### config.mk
export PLATFORM = asap7
export DESIGN_NAME = level_sequencer
export DESIGN_NICKNAME = d
export VERILOG_FILES = /design/src/rtl/game_pkg.sv /design/src/rtl/second_ticker.sv /design/src/rtl/level_sequencer.sv
export SDC_FILE = /design/constraint.sdc
export NUM_CORES = 1
export LEC_CHECK = 0
export BUFFER_PORTS_ARGS = -buffer_cell BUFx2_ASAP7_75t_R
export CELL_PAD_IN_SITES_DETAIL_PLACEMENT = 1
export CELL_PAD_IN_SITES_GLOBAL_PLACEMENT = 1
export CORE_MARGIN = 2
export CORE_UTILIZATION = 46
export CORNER = BC
export CTS_CLUSTER_SIZE = 14
export DETAILED_ROUTE_END_ITERATION = 8
export PLACE_DENSITY = 0.95
export REMOVE_ABC_BUFFERS = 1
export SLEW_MARGIN = 20
export SYNTH_ARGS = -nofsm -noshare
export SYNTH_HDL_FRONTEND = slang
export SYNTH_SLANG_ARGS = --single-unit
### constraint.sdc
# times in ps, capacitances in fF
create_clock -name vga_clock -period 630 [get_ports vga_clock]
set_input_delay 0 -clock vga_clock [delete_from_list [all_inputs] [get_ports vga_clock]]
set_output_delay 0 -clock vga_clock [all_outputs]
set_load 3 [all_outputs]
### src/rtl/game_pkg.sv
// game_pkg: shared game-flow types and constants.
//   game_state_t : 3-bit game-flow state used by level_sequencer and exported on its state port.
//   BDR..CK2     : tile codes shared by the level modules and the renderer.
//   max_u        : elaboration-time maximum helper.
package game_pkg;

    typedef enum logic [2:0] {
        IDLE     = 3'd0,
        LOAD     = 3'd1,
        PLAY     = 3'd2,
        WIN      = 3'd3,
        LOSE     = 3'd4,
        DONE     = 3'd5,
        GAMEOVER = 3'd6
    } game_state_t;

    localparam logic [2:0] BDR = 3'd0;
    localparam logic [2:0] SKY = 3'd1;
    localparam logic [2:0] BLK = 3'd2;
    localparam logic [2:0] GND = 3'd3;
    localparam logic [2:0] TKN = 3'd4;
    localparam logic [2:0] CK1 = 3'd5;
    localparam logic [2:0] CK2 = 3'd6;

    function automatic int unsigned max_u(input int unsigned a, input int unsigned b);
        return (a > b) ? a : b;
    endfunction

endpackage

### src/rtl/second_ticker.sv
// second_ticker: one-second tick generator for level_sequencer.
//   vga_clock : clock.
//   reset     : synchronous, active-high.
//   clear     : restarts the divider; the next tick comes CLOCK_HZ cycles later.
//   tick      : single-cycle pulse every CLOCK_HZ cycles.
module second_ticker #(
    parameter int unsigned CLOCK_HZ = 25_000_000
) (
    input  logic vga_clock,
    input  logic reset,
    input  logic clear,
    output logic tick
);

    localparam int unsigned CW = (CLOCK_HZ > 1) ? $clog2(CLOCK_HZ) : 1;
    localparam logic [CW-1:0] LAST = CW'(CLOCK_HZ - 1);

    logic [CW-1:0] count_q, count_d;

    // A tick coinciding with clear is kept: it is usually what caused the clear.
    assign tick = (count_q == LAST);

    always_comb begin
        count_d = count_q + 1'b1;
        if (tick)  count_d = '0;
        if (clear) count_d = '0;
    end

    always_ff @(posedge vga_clock) begin
        if (reset) count_q <= '0;
        else       count_q <= count_d;
    end

endmodule

### src/rtl/level_sequencer.sv
// level_sequencer: game-flow controller selecting the active level, resetting it on entry,
// running the per-level countdown and tracking lives and the final outcome.
//   vga_clock, reset      : clock; synchronous active-high reset.
//   jump_button           : debounced start/continue button, rising edge acts.
//   level_win, level_lose : flags from the selected level, honoured only in PLAY.
//   level_sel             : level index for the mux (0 = attract screen).
//   level_reset           : active-low reset to the level modules, low throughout LOAD.
//   seconds               : seconds remaining in the current level.
//   state                 : current game_state_t.
//   game_won, game_lost   : high in DONE / GAMEOVER.
//   leds                  : {game_lost, game_won, lives[3:0], level_sel[3:0]}.
// Build option: define LEVEL_TIMER_EN to enable the countdown and timeout-to-LOSE; otherwise
// seconds stays at TIME_LIMIT and only WIN/LOSE hold timing uses the ticker.
module level_sequencer
    import game_pkg::*;
#(
    parameter int unsigned CLOCK_HZ     = 25_000_000,
    parameter int unsigned NUM_LEVELS   = 3,
    parameter int unsigned TIME_LIMIT   = 60,
    parameter int unsigned LIVES        = 3,
    parameter int unsigned LOAD_CYCLES  = 4,
    parameter int unsigned HOLD_SECONDS = 2
) (
    input  logic       vga_clock,
    input  logic       reset,
    input  logic       jump_button,
    input  logic       level_win,
    input  logic       level_lose,
    output logic [3:0] level_sel,
    output logic       level_reset,
    output int         seconds,
    output logic [2:0] state,
    output logic       game_won,
    output logic       game_lost,
    output logic [9:0] leds
);

    // One counter serves both LOAD cycles and WIN/LOSE hold ticks.
    localparam int unsigned   HOLD_MAX   = max_u(LOAD_CYCLES, HOLD_SECONDS);
    localparam int unsigned   HW         = $clog2(HOLD_MAX + 1);
    localparam logic [HW-1:0] LOAD_LAST  = HW'(LOAD_CYCLES - 1);
    localparam logic [HW-1:0] HOLD_LAST  = HW'(HOLD_SECONDS - 1);
    localparam logic [3:0]    LAST_LEVEL = 4'(NUM_LEVELS - 1);
    localparam logic [3:0]    LIVES_INIT = 4'(LIVES);
    localparam int            SECS_INIT  = int'(TIME_LIMIT);

    game_state_t   state_q, state_d;
    logic [3:0]    sel_q, sel_d, lives_q, lives_d;
    logic          lrst_q, lrst_d, won_q, won_d, lost_q, lost_d;
    logic          jump_prev_q;
    int            secs_q, secs_d;
    logic [HW-1:0] hold_q, hold_d;
    logic          tick, clear, jump_rise, lose_entry;

    assign jump_rise = jump_button & ~jump_prev_q;

    always_comb begin
        state_d    = state_q;
        sel_d      = sel_q;
        lives_d    = lives_q;
        won_d      = won_q;
        lost_d     = lost_q;
        secs_d     = secs_q;
        hold_d     = hold_q;
        lose_entry = 1'b0;

        unique case (state_q)
            IDLE: begin
                sel_d = 4'd0;
                if (jump_rise) begin
                    state_d = LOAD;
                    sel_d   = 4'd1;
                end
            end
            LOAD: begin
                if (hold_q == LOAD_LAST) state_d = PLAY;
                else                     hold_d  = hold_q + 1'b1;
            end
            PLAY: begin
                if (level_lose) begin
                    lose_entry = 1'b1;
                end else if (level_win) begin
                    state_d = WIN;
                end
`ifdef LEVEL_TIMER_EN
                else if (tick && secs_q > 0) begin
                    secs_d = secs_q - 1;
                    if (secs_q == 1) lose_entry = 1'b1;
                end
`endif
                if (lose_entry) begin
                    state_d = LOSE;
                    lives_d = (lives_q != 4'd0) ? lives_q - 4'd1 : 4'd0;
                end
            end
            WIN: begin
                if (tick) begin
                    if (hold_q != HOLD_LAST) begin
                        hold_d = hold_q + 1'b1;
                    end else if (sel_q == LAST_LEVEL) begin
                        state_d = DONE;
                        won_d   = 1'b1;
                    end else begin
                        state_d = LOAD;
                        sel_d   = sel_q + 4'd1;
                    end
                end
            end
            LOSE: begin
                if (tick) begin
                    if (hold_q != HOLD_LAST) begin
                        hold_d = hold_q + 1'b1;
                    end else if (lives_q == 4'd0) begin
                        state_d = GAMEOVER;
                        lost_d  = 1'b1;
                    end else begin
                        state_d = LOAD;
                    end
                end
            end
            DONE, GAMEOVER: begin
                if (jump_rise) begin
                    state_d = IDLE;
                    sel_d   = 4'd0;
                    lives_d = LIVES_INIT;
                    won_d   = 1'b0;
                    lost_d  = 1'b0;
                    secs_d  = SECS_INIT;
                end
            end
            default: state_d = IDLE;
        endcase

        if (state_d != state_q) hold_d = '0;
        if (state_d == LOAD)    secs_d = SECS_INIT;
        lrst_d = (state_d != LOAD);
    end

    // Divider restarts on every state entry and is held clear through LOAD.
    assign clear = (state_d != state_q) || (state_q == LOAD);

    second_ticker #(
        .CLOCK_HZ(CLOCK_HZ)
    ) u_ticker (
        .vga_clock(vga_clock),
        .reset    (reset),
        .clear    (clear),
        .tick     (tick)
    );

    always_ff @(posedge vga_clock) begin
        if (reset) begin
            state_q     <= IDLE;
            sel_q       <= 4'd0;
            lives_q     <= LIVES_INIT;
            won_q       <= 1'b0;
            lost_q      <= 1'b0;
            secs_q      <= SECS_INIT;
            hold_q      <= '0;
            lrst_q      <= 1'b1;
            jump_prev_q <= 1'b0;
        end else begin
            state_q     <= state_d;
            sel_q       <= sel_d;
            lives_q     <= lives_d;
            won_q       <= won_d;
            lost_q      <= lost_d;
            secs_q      <= secs_d;
            hold_q      <= hold_d;
            lrst_q      <= lrst_d;
            jump_prev_q <= jump_button;
        end
    end

    assign level_sel   = sel_q;
    assign level_reset = lrst_q;
    assign seconds     = secs_q;
    assign state       = state_q;
    assign game_won    = won_q;
    assign game_lost   = lost_q;
    assign leds        = {lost_q, won_q, lives_q, sel_q};

endmodule

-- After elaboration in Yosys (flattened, before gate mapping)
Index checks and enable logic that the tools add are counted.
- register bits after elaboration: 43
- output and inout port bits: 52
- word-level logic and storage cells: 95
- $add $sub $neg: 4
- eq/ne operators: 24
- multiplexer cells: 38
- bitwise operators: 2
- reduce and logical (&&, ||, !) cells: 18
- operators by type and width (cell ; count):
    $mux 3 ; 15
    $mux 4 ; 7
    $add 25x1->25 const B ; 1
    $eq 25x25->1 const B ; 1
    $ne 2x2->1 const B ; 10
    $pmux 3 s6 ; 1
    $reduce_and 5->1 ; 3
    $pmux 4 s3 ; 1
    $mux 1 ; 10
    $eq 3x2->1 const B ; 3
    $eq 3x3->1 const B ; 3
    $pmux 4 s2 ; 1
    $reduce_bool 2->1 ; 4
    $ne 3x1->1 const B ; 2
    $pmux 3 s2 ; 1
    $reduce_or 2->1 ; 3
    $add 4x1->4 const B ; 1
    $eq 4x2->1 const B ; 1
    $logic_not 4->1 ; 1
    $ne 2x1->1 const B ; 2
    $pmux 1 s2 ; 2
    $reduce_and 4->1 ; 1
    $reduce_bool 4->1 ; 1
    $sub 4x1->4 const B ; 1
    other kinds (10) ; 10

-- Logic depth before layout (Yosys ltp)
Gate-level depths: netlist of run 1.
- depth after elaboration: 8
- mapped depth: 9

-- Modules after synthesis
A second synthesis of run 1 with hierarchy kept.
- cell total of the unflattened synthesis: 324
- area, all modules: 39.162 um^2
- modules (own cells, without submodules) (module ; instances ; cells each ; area an instance (um^2) ; sequential area each (um^2)):
    level_sequencer ; 1 ; 208 ; 22.803 ; 5.249
    second_ticker ; 1 ; 116 ; 16.359 ; 7.290

-- Worst setup path before layout of run 1
OpenSTA, ideal clock, no wires.
- path kind: register to register
- start point: register u_ticker.count_q[0]
- end point: register u_ticker.count_q[21]
- library setup time: 15.2 ps
- arrival: 240.4 ps
- slack: 374.4 ps
- stages on the path, launching flop included: 8
- buffers on the path: 0
- period minus slack after synthesis: 255.6 ps
- cells stage by stage: DFFHQNx1 > OR5x1 > OR3x2 > OR3x2 > OR3x2 > OR4x1 > NAND2x1 > AND3x2
- longest elaborated chain between the ends: 6
- ends and longest elaborated chain (element ; RTL line ; RTL):
    start, declared ; second_ticker.sv:18 ; logic [CW-1:0] count_q, count_d;
    start signal, assigned ; second_ticker.sv:31 ; else count_q <= count_d;
    $eq 25x25->1 ; second_ticker.sv:21 ; assign tick = (count_q == LAST);
    $mux 3 (on tied branches) ; level_sequencer.sv:110, level_sequencer.sv:97 ;
    $pmux 3 s6 ; level_sequencer.sv:67 ; unique case (state_q)
    $ne 3x3->1 ; level_sequencer.sv:140 ; assign clear = (state_d != state_q) || (state_q == LOAD);
    $logic_or 1x1->1 ; level_sequencer.sv:140 ;
    $reduce_or 3->1 (no source line) ; - ;
Parallel ways exist; a longest one is shown, timed or not.
A chain may end at the register's enable or synchronous reset.

-- Worst setup path after layout of run 1
- start point: register state_q[0], in the netlist state[0]
- end point: register u_ticker.count_q[15]
- longest elaborated chain between the ends: 7
- ends and longest elaborated chain (element ; RTL line ; RTL):
    start, declared ; level_sequencer.sv:47 ; game_state_t state_q, state_d;
    start signal, assigned ; level_sequencer.sv:163 ; state_q <= state_d;
    $mux 3 ; level_sequencer.sv:82 ; end else if (level_win) begin
    $mux 3 ; level_sequencer.sv:80 ; if (level_lose) begin
    $mux 3 ; level_sequencer.sv:91 ; if (lose_entry) begin
    $pmux 3 s6 ; level_sequencer.sv:67 ;
    $ne 3x3->1 ; level_sequencer.sv:140 ;
    $logic_or 1x1->1 (*) ; level_sequencer.sv:140 ;
    $reduce_or 3->1 (no source line) (*) ; - ;
Every way passes the cells marked *; elsewhere a longest branch is shown, timed or not.

==> qor.txt, run 1 <==
IO Port Bufs = 24
Fin nets = 329
Skew-Pair Late Insertion Delay = 44 ps
FF-to-FF End = u_ticker.count_q[15]
Status = finished clean
DRT Pass-1 Iters = 3
# Max-Cap Violations = 0
Drt total wl = 709 µm
Worst hold path class = in2reg
CP arrival = 329 ps
Synthesis warning total = 1
Fmax = 3380 MHz
Clk_skew = 5.65 ps
Largest net degree at the start of global routing = 26
Clock root cell = BUFx2
Crit path capture = u_ticker.count_q[15]
Antenna cell count = 0
Most used DFF post-synth = DFFHQNx1
# hold bufs at CTS = 7
Fin crit share = 0.469
Post-Syn Instances = 302
Cells on worst reg2reg path = 7
Most frequent cells in the layout = 43 x DFFHQNx1, 36 x BUFx2, 28 x TIELOx1, 25 x INVx1, 22 x AND2x2
Pwr/cell area = 4750 nW/µm²
Initial DRC count = 41
Fin Hold WS = 6.66 ps
CTS tree = done
Avg Cell Area, Syn = 0.121 µm²
Avg WL per Cell = 1.82 µm
CTS clk-pin slew, worst paths = 35 ps
Final Max Tran Viols = 0
Area grow syn2layout = 7.17%
Tmin final = 296 ps
Global route overflow = 0
Clk sinks = 43
Number of setup buffers added after CTS = 0
CP max stage cell = DFFHQNx1
Die H = 12.9 µm
Commonest non-fill, non-tap cell in the layout = DFFHQNx1
Worst EP required = 664 ps
Worst Max-Slew Pin Slew = 86.1 ps
Cell taking the most area after synthesis = DFFHQNx1
Slew HR = 0.731
Clock power frac = 0.297
CTS Buffer Depth = 2
VDD IR max = 1.37 mV
Post-DRT Antenna Nets = 0
Post-route setup TNS = 0 ps
RSZ-0062 raised after global routing = no
Total CTS buffers = 5
Starting Density = 0.478
Cell chain of the critical path = XNOR2x2, NOR2x1, AO32x1, INVx1, OA211x2, NOR3x2, AND3x1
Rows = 32
Crit end category = flip-flop
Distinct cells, synth = 35
Setup crit start = state[0]
Residual DRC = 0
Switching Share = 0.308
# fillers = 559
Leak Pwr = 24.1 nW
Post-synth top area share = 0.342
Layout cell share with drive strength beyond 1 = 0.305
Combinational Power Share = 0.129
Mapped Area = 36.6 µm²
Io pins = 57
Final Setup Violations = 0
Vias = 2449
P_int = 0.129 mW
Vias in the first global route = 2372
CP startpoint kind = flip-flop
Synth area leaders = DFFHQNx1 34%, BUFx2 8.4%, AND2x2 5.3%
Critical path peak fanout = 25
Ys async rst share = 0
Post_cts resized = 0
First-pass GRT wire length = 1140 µm
Crit Path Class = reg2reg
Final hold vios = 0
Die area = 167 µm²
DIE WIDTH = 12.9 µm
Switching pwr = 0.0574 mW
Reg2reg start = state[0]
Core footprint = 76.5 µm²
CP peak stage delay = 75 ps
Sequential area share after synthesis = 0.342
Reg2Reg Setup Slack = 334 ps
#FFs+latches synth = 43
Vias per cell = 6.30
Flop pwr share = 0.574
H-tree depth reported by CTS = 2
GRT Total Usage = 0.0519
HPWL after DPL = 565 µm
GPL Wtd Cong = 0.589
==> synthesized netlist by cell type, types with 2 or more instances <==
cell      count
DFFHQNx1     43
BUFx2        42
INVx1        25
AND2x2       22
AND3x1       21
NAND2x1      21
AO21x1       16
NOR2x1       12
OAI21x1      12
OR4x1        12
OR3x1        11
OA21x2        8
XNOR2x2       8
XOR2x2        8
OR2x2         5
AOI211x1      4
AOI21x1       4
AND4x1        3
BUFx3         3
OR3x2         3
AND5x1        2
AO32x1        2
OA211x2       2
OR5x1         2
==> per-layer routing <==
metal | up-vias | routed length (µm) | global-route usage
M7 | - | 0 | 0
M6 | 0 | 0 | 0
M5 | 0 | 26 | 0.0140
M4 | 37 | 50 | 0.0179
M3 | 116 | 358 | 0.113
M2 | 1311 | 273 | 0.106
M1 | 985 | - | -
==> metrics by stage <==
stage	power (mW)	utilization	instance area [µm²]	setup slack, ps	instances
final	0.186	0.513	39.2	334	389
after global routing	0.191	0.513	39.2	327	389
after CTS	0.187	0.513	39.2	338	389
after detailed placement	0.134	0.498	38.1	340	374
after global placement	0.134	0.498	38.1	344	374
after floorplan	0.130	-	34.5	361	286
==> how the worst min path moves through the flow <==
stage                           start          end  cells past startpoint
after CTS                 jump_button  jump_prev_q                      5
after global routing      jump_button  jump_prev_q                      5
final                     jump_button  jump_prev_q                      5
after detailed placement  jump_button  jump_prev_q                      2
after floorplan                 reset   lives_q[2]                      1
after global placement    jump_button  jump_prev_q                      2
==> logic make-up (layout without fill, tap and decap cells) <==
| kind of cell | count (synthesis) | after routing | synth area share |
|---|---|---|---|
| AO/OA/AOI/OAI | 51 | 51 | 0.154 |
| XOR/XNOR | 17 | 17 | 0.0749 |
| buffers and inverters | 71 | 64 | 0.125 |
| flip-flops | 43 | 43 | 0.342 |
| other | 2 | 32 | 0.00239 |
| AND/OR/NAND/NOR | 118 | 118 | 0.302 |
==> final cells by class <==
class                   instances  area, µm²  share of cell area
clock buffers                   5      0.365             0.00929
clock inverters                 3      0.292             0.00743
inverters                      25       1.09              0.0279
multi-input cells             186       19.4               0.495
flip-flops and latches         43       12.5               0.320
well taps                      64       1.87              0.0476
tie cells                      32       1.40              0.0357
repair buffers                 31       2.26              0.0576
==> sequential cells by signal (all words and copies together), names as in the netlist <==
| signal | cells |
|---|---|
| jump_prev_q | 1 |
| state | 3 |
| level_sel | 4 |
| level_reset | 1 |
| game_lost | 1 |
| lives_q | 4 |
| game_won | 1 |
| hold_q | 3 |
| u_ticker.count_q | 25 |
==> critical path, delay by kind of cell (launching register included) <==
| family | cells | cell delay [ps] |
|---|---|---|
| DFF | 1 | 75 |
| xor gates and xnor gates | 1 | 39 |
| AOI/OAI and AO/OA | 2 | 68 |
| buffers and inverters | 1 | 13 |
| and+or+nand+nor | 3 | 81 |
==> power by group through the flow <==
stage	clock network, mW	logic, mW	registers (mW)
4_1_cts	0.0556	0.0239	0.107
3_3_place_gp	0	0.0229	0.111
2_1_floorplan	0	0.0194	0.111
3_5_place_dp	0	0.0230	0.111
6_report	0.0553	0.0241	0.107
5_1_grt	0.0584	0.0254	0.107
(Power assumes the default switching activity.)
==> inputs of run 2 (changes only) <==
Settings changed: CORE_UTILIZATION 46 to 39, PLACE_DENSITY 0.95 to 0.88.
Clock period 630 ps to 240 ps, I/O delays scaled along.
==> qor.txt, run 2 (synthesized netlist as in run 1, its figures left out) <==
Status = finished clean
Slew HR = 0.864 (+0.133)
CP Depth = 7 (unchanged)
H-tree depth reported by CTS = 2 (unchanged)
Die H = 13.7 µm (+5.9%)
Post-DRT Antenna Nets = 0 (unchanged)
Total CTS buffers = 5 (unchanged)
Die area = 187 µm² (+12%)
Area grow syn2layout = 20.9%
Vias = 2684 (+9.6%)
Max reg flops = 25 (unchanged)
Flop pwr share = 0.547 (-0.027)
Crit end category = flip-flop
Skew-Pair Late Insertion Delay = 45 ps (about the same)
Commonest non-fill, non-tap cell in the layout = DFFHQNx1
Crit Path Class = reg2reg
RSZ-0062 raised after global routing = yes
Worst EP required = 286 ps (-377 ps)
Footprint of the multi-input gates = 20.6 µm² (+5.9%)
IO Port Bufs = 24 (unchanged)
Fin Hold WS = 5.57 ps (-1.09 ps)
Crit-path most repeated cell = OR4x1
Critical path peak fanout = 6 (-76%)
Drt total wl = 847 µm (+19%)
P_int = 0.346 mW (+170%)
CTS Buffer Depth = 2 (unchanged)
Io pins = 57 (unchanged)
Vias per cell = 6.16 (-2.2%)
Switching Share = 0.318 (+0.00950)
CP startpoint kind = flip-flop
CP max stage cell = DFFHQNx1
First-pass GRT wire length = 1260 µm (+11%)
Most frequent cells in the layout = 42 x DFFHQNx1, 37 x BUFx3, 35 x BUFx2, 28 x TIELOx1, 25 x INVx1
Final Max Tran Viols = 0 (unchanged)
Core footprint = 90.8 µm² (+19%)
Setup crit start = u_ticker.count_q[11]
Tmin final = 238 ps (-57.8 ps)
Initial DRC count = 26 (-37%)
Largest register by flop count = u_ticker.count_q
Layout Utilization = 0.487 (-0.0253)
# fillers = 648 (+16%)
CP peak stage delay = 43 ps (-32 ps)
FF-to-FF End = u_ticker.count_q[13]
CTS tree = done
DIE WIDTH = 13.7 µm (+5.9%)
Global route overflow = 0 (unchanged)
Worst Max-Slew Pin Slew = 43.5 ps (-42.6 ps)
Starting Density = 0.403 (-0.0754)
Clk sinks = 43 (unchanged)
Fin nets = 370 (+12%)
FF/Latch Area = 12.6 µm² (+0.12%)
VDD IR max = 2.81 mV (+110%)
GRT Total Usage = 0.0498 (-0.00203)
Crit path capture = u_ticker.count_q[13]
# Max-Cap Violations = 0 (unchanged)
Worst hold path class = in2reg
Switching pwr = 0.161 mW (+180%)
Clk_skew = 6.44 ps (+0.793 ps)
Buf+Inv Stages, Crit Path = 0 (-1)
HPWL after DPL = 606 µm (+7.4%)
Largest net degree at the start of global routing = 17 (-35%)
Vias in the first global route = 2559 (+7.9%)
Leak Pwr = 30.5 nW (+27%)
DRT Pass-1 Iters = 4 (+1)
Reg2Reg Setup Slack = 2 ps (-332 ps)
Clock power frac = 0.299 (+0.002)
Residual DRC = 0 (unchanged)
Pwr/cell area = 11500 nW/µm² (+140%)
Layout cell share with drive strength beyond 1 = 0.391 (+0.0861)
Antenna cell count = 0 (unchanged)
CTS clk-pin slew, worst paths = 35 ps (about the same)
Final hold vios = 0 (unchanged)
Clock root cell = BUFx2
Final Setup Violations = 0 (unchanged)
Cell chain of the critical path = OR4x1, OR4x1, OR4x1, NOR3x2, AO21x2, NOR3x2, AND2x2
Combinational Power Share = 0.154 (+0.025)
CP arrival = 284 ps (-45 ps)
Cells on worst reg2reg path = 7 (unchanged)
Fmax = 4200 MHz (+24%)
GPL Wtd Cong = 0.543 (-7.7%)
CP top delay family = simple AND/OR/NAND/NOR gates
Fin crit share = 0.991 (+0.522)
Reg2reg start = u_ticker.count_q[11]
Avg WL per Cell = 1.94 µm (+6.6%)
Rows = 35 (+9.4%)
run 2: cell count changes in the layout (fill, tap and decap cells not counted), sizes merged:
| cell | change |
|---|---|
| NOR3 | +3 |
| CKINVDC | +1 |
| INV | -1 |
| BUF | +38 |
run 2: power groups by stage:
| stage | logic, mW | clock network, mW | registers, mW |
|---|---|---|---|
| 2_1_floorplan | 0.0509 | 0 | 0.291 |
| 3_3_place_gp | 0.0656 | 0 | 0.288 |
| 3_5_place_dp | 0.0662 | 0 | 0.288 |
| 4_1_cts | 0.0714 | 0.152 | 0.278 |
| 5_1_grt | 0.0820 | 0.163 | 0.278 |
| 6_report | 0.0781 | 0.152 | 0.278 |
run 2: metrics by stage:
step | TNS (ps) | power [mW] | setup slack [ps] | cell area [µm²] | cells
final | 0 | 0.507 | 2.06 | 44.3 | 436
after global routing | -38.4 | 0.523 | -4.30 | 44.3 | 436
after CTS | -16.1 | 0.501 | -4.08 | 42.2 | 422
after detailed placement | -222 | 0.354 | -13.6 | 40.4 | 405
after global placement | -63.8 | 0.354 | -6.48 | 40.4 | 405
after floorplan | -644 | 0.341 | -28.6 | 34.5 | 286
run 2: worst min-delay path by stage:
stage | from | endpoint | slack [ps] | cells past startpoint
after floorplan | reset | lives_q[2] | -5 | 1
after CTS | jump_button | jump_prev_q | 4 | 5
after detailed placement | jump_button | jump_prev_q | 18 | 2
final | jump_button | jump_prev_q | 6 | 5
after global routing | jump_button | jump_prev_q | 4 | 5
after global placement | jump_button | jump_prev_q | 17 | 2
run 2: repair_timing:
| action | in CTS | in global routing |
|---|---|---|
| gates resized for setup | 1 | 6 |
| endpoints found under the setup margin | 27 | 31 |
| setup buffers | 2 | 12 |
| hold buffers | 6 | 0 |
| pin swaps | 2 | 16 |
| gates cloned | 1 | 2 |
| hold endpoints to repair | 13 | 0 |
run 2: layout make-up:
| cell class | instances | share of cell area |
|---|---|---|
| tap | 70 | 0.0461 |
| timing repair buffer | 69 | 0.129 |
| clock inverter | 3 | 0.0122 |
| tie | 32 | 0.0316 |
| inverter | 25 | 0.0247 |
| multi-input combinational | 189 | 0.465 |
| clock buffer | 5 | 0.00823 |
| sequential | 43 | 0.284 |
run 2: worst min-delay path: cells and delay by family:
kind	cells	cell delay [ps]
AND/OR/NAND/NOR	1	13
buffers and inverters	4	50
run 2: metal layers:
layer  up-vias  GRT usage  wire [µm]  part of all wire
M6           0          0          0                 0
M5           0     0.0114         21             0.025
M2        1464      0.107        329              0.39
M4          32     0.0159         48             0.057
M3         118      0.106        448              0.53
M7           -          0          0                 0
M1        1070          -          -                 -
==> inputs of run 3 (changes only) <==
Settings changed: ABC_AREA from default to 1, CORE_UTILIZATION 39 to 41.
==> qor.txt, run 3 <==
Status = finished clean
Pre-CTS setup slack = 4.51 ps (+18.2 ps)
Final Setup Violations = 0 (unchanged)
Total CTS buffers = 5 (unchanged)
Grt M4 use = 0.0166 (+0.000770)
Critical path peak fanout = 7 (+1)
Vias in the first global route = 3065 (+20%)
#FFs+latches synth = 43 (unchanged)
Residual DRC = 0 (unchanged)
Max reg flops = 25 (unchanged)
Crit end category = flip-flop
Pwr/cell area = 10600 nW/µm² (-7.9%)
VDD IR max = 3.96 mV (+41%)
Final std cells w/o fill = 517 (+19%)
Avg WL per Cell = 1.78 µm (-8.5%)
Final Max Tran Viols = 0 (unchanged)
CP max stage cell = DFFHQNx1
Fin crit share = 0.968 (-0.0231)
Leak Pwr = 34.3 nW (+12%)
Vias = 3017 (+12%)
Starting Density = 0.422 (+0.0192)
Initial DRC count = 29 (+12%)
Avg Cell Area, Syn = 0.126 µm² (+3.8%)
CP arrival = 275 ps (-9 ps)
H-tree depth reported by CTS = 2 (unchanged)
HPWL after DPL = 750 µm (+24%)
Mapped Area = 47.5 µm² (+30%)
Post-synth top area share = 0.264 (-0.0788)
Distinct cells, synth = 40 (+14%)
WL M2 = 362 µm (+10%)
IO Port Bufs = 24 (unchanged)
M2 usage = 0.107 (+0.000157)
CTS Buffer Depth = 2 (unchanged)
Commonest non-fill, non-tap cell in the layout = INVx1
Global route overflow = 0 (unchanged)
Crit Path Class = reg2reg
Slew HR = 0.824 (-0.0406)
Fin nets = 443 (+20%)
Final Cell Area = 54.2 µm² (+22%)
Most frequent cells in the layout = 44 x INVx1, 43 x DFFHQNx1, 38 x NOR2x1, 37 x NAND2x1
Cell chain of the critical path = BUFx3, NAND2x1, NOR2x1, NAND2x1, NOR2x1, NAND2x1, OAI21x1, AOI21x1, NAND2x2, NAND3x2, BUFx6f, NOR3x1
Vias per cell = 5.84 (-5.2%)
Worst Max-Slew Pin Slew = 56.5 ps (+13.0 ps)
Synth area leaders = DFFHQNx1 26%, NOR3x2 10%, NAND2x1 7.0%
Busiest grt layer = M3
CTS clk-pin slew, worst paths = 21 ps (-15 ps)
Layout Utilization = 0.482 (-0.00587)
Post-route setup slack = 7.62 ps (+5.55 ps)
First-pass GRT wire length = 1460 µm (+16%)
Clk sinks = 43 (unchanged)
DRT Pass-1 Iters = 2 (-2)
Area grow syn2layout = 14.0%
Tot Pwr = 0.572 mW (+13%)
Die area = 218 µm² (+16%)
Drt total wl = 919 µm (+8.5%)
Largest register by flop count = u_ticker.count_q
Tmin final = 232 ps (-5.55 ps)
Placed cells = 495 (+22%)
Largest net degree at the start of global routing = 15 (-2)
Fmax = 4300 MHz (+2.4%)
Cell taking the most area after synthesis = DFFHQNx1
Area after DPL = 52.1 µm² (+29%)
CP startpoint kind = flip-flop
Ys async rst share = 0 (unchanged)
Antenna cell count = 0 (unchanged)
Layout cell share with drive strength beyond 1 = 0.360 (-0.0308)
Io pins = 57 (unchanged)
Skew-Pair Late Insertion Delay = 44 ps (about the same)
GRT Total Usage = 0.0505 (+0.000706)
CP peak stage delay = 50 ps (+7 ps)
GPL Wtd Cong = 0.541 (-0.31%)
Die H = 14.8 µm (+7.9%)
Synthesis warning total = 1 (unchanged)
Clk_skew = 2.95 ps (-3.49 ps)
# Max-Cap Violations = 0 (unchanged)
Most used DFF post-synth = DFFHQNx1
Post-DRT Antenna Nets = 0 (unchanged)
Wire length on M3 = 466 µm (+4.0%)
CTS tree = done
DIE WIDTH = 14.8 µm (+7.9%)
Crit-path most repeated cell = NAND2x1
Synth cell count leaders = 46 x INVx1, 43 x DFFHQNx1, 42 x BUFx2, 38 x NAND2x1, 38 x NOR2x1
Core footprint = 113 µm² (+24%)
Cell with the most instances after synthesis = INVx1
Routed length on M4 = 68 µm (+42%)
Final hold vios = 0 (unchanged)
Worst hold path class = in2reg
Post-Syn Instances = 378 (+25%)
Sequential area share after synthesis = 0.264 (-0.0788)
M3 Usage GRT = 0.111 (+0.00561)
Worst EP required = 283 ps (-4 ps)
Rows = 39 (+11%)
Clock root cell = BUFx4
## run 3: cell count changes in the layout (fill, tap and decap cells not counted), moves of 8 or more
| cell | change |
|---|---|
| NOR2x1 | +26 |
| INVx1 | +19 |
| NAND2x1 | +17 |
| NOR3x1 | +10 |
| AND2x2 | -14 |
| INVx2 | +8 |
| OR3x1 | -8 |
| NOR3x2 | +12 |
## run 3: area by class of cell
class                      instances  area (µm²)
clock buffer                       6       0.744
tap                               78        2.27
inverter                          55        2.65
clock inverter                     2       0.175
fill                             767        58.4
tie                               32        1.40
multi-input combinational        231        28.3
timing repair buffer              70        6.11
sequential                        43        12.5
## run 3: what timing repair did
action | in CTS | in global routing
setup buffers | 0 | 7
hold endpoints to repair | 11 | 0
gates resized for setup | 0 | 3
hold buffers | 7 | 0
setup endpoints to repair | 0 | 17
## run 3: cells by family after synthesis
group	after synthesis	synth area share
other cells	2	0.00184
compound gates	52	0.117
flops	43	0.264
buf+inv	102	0.140
xor+xnor	21	0.0708
simple gates	158	0.406
## run 3: power breakdown
group,internal (mW),switching [mW]
sequential,0.273,0.00386
clock,0.0840,0.0996
combinational,0.0343,0.0774
total,0.391,0.181
## run 3: through the flow
step | TNS [ps] | hold WS [ps]
floorplan | -2192 | -5.27
global placement | 0 | 16.9
detailed placement | 0 | 17.1
CTS | 0 | 1.71
global route | -0.253 | 2.79
finish | 0 | 1.91
## run 3: worst max-delay path: cells and delay by family (launching register included)
family / cells / cell delay (ps)
compound gates: 2 / 26
buf+inv: 2 / 45
flops: 1 / 50
simple gates: 8 / 103
## run 3: routing by layer
layer  up-vias  share of wire
M2        1633           0.39
M3         124           0.51
M4          28          0.074
M7           -              0
M6           0              0
M5           2          0.024
M1        1230              -
## run 3: final timing paths
path,start,to,slack [ps],cells past startpoint
max,u_ticker.count_q[6],u_ticker.count_q[15],8,12
max reg2reg,u_ticker.count_q[6],u_ticker.count_q[15],8,12
min reg2reg,hold_q[1],hold_q[2],51,2
min,level_lose,level_reset,2,5
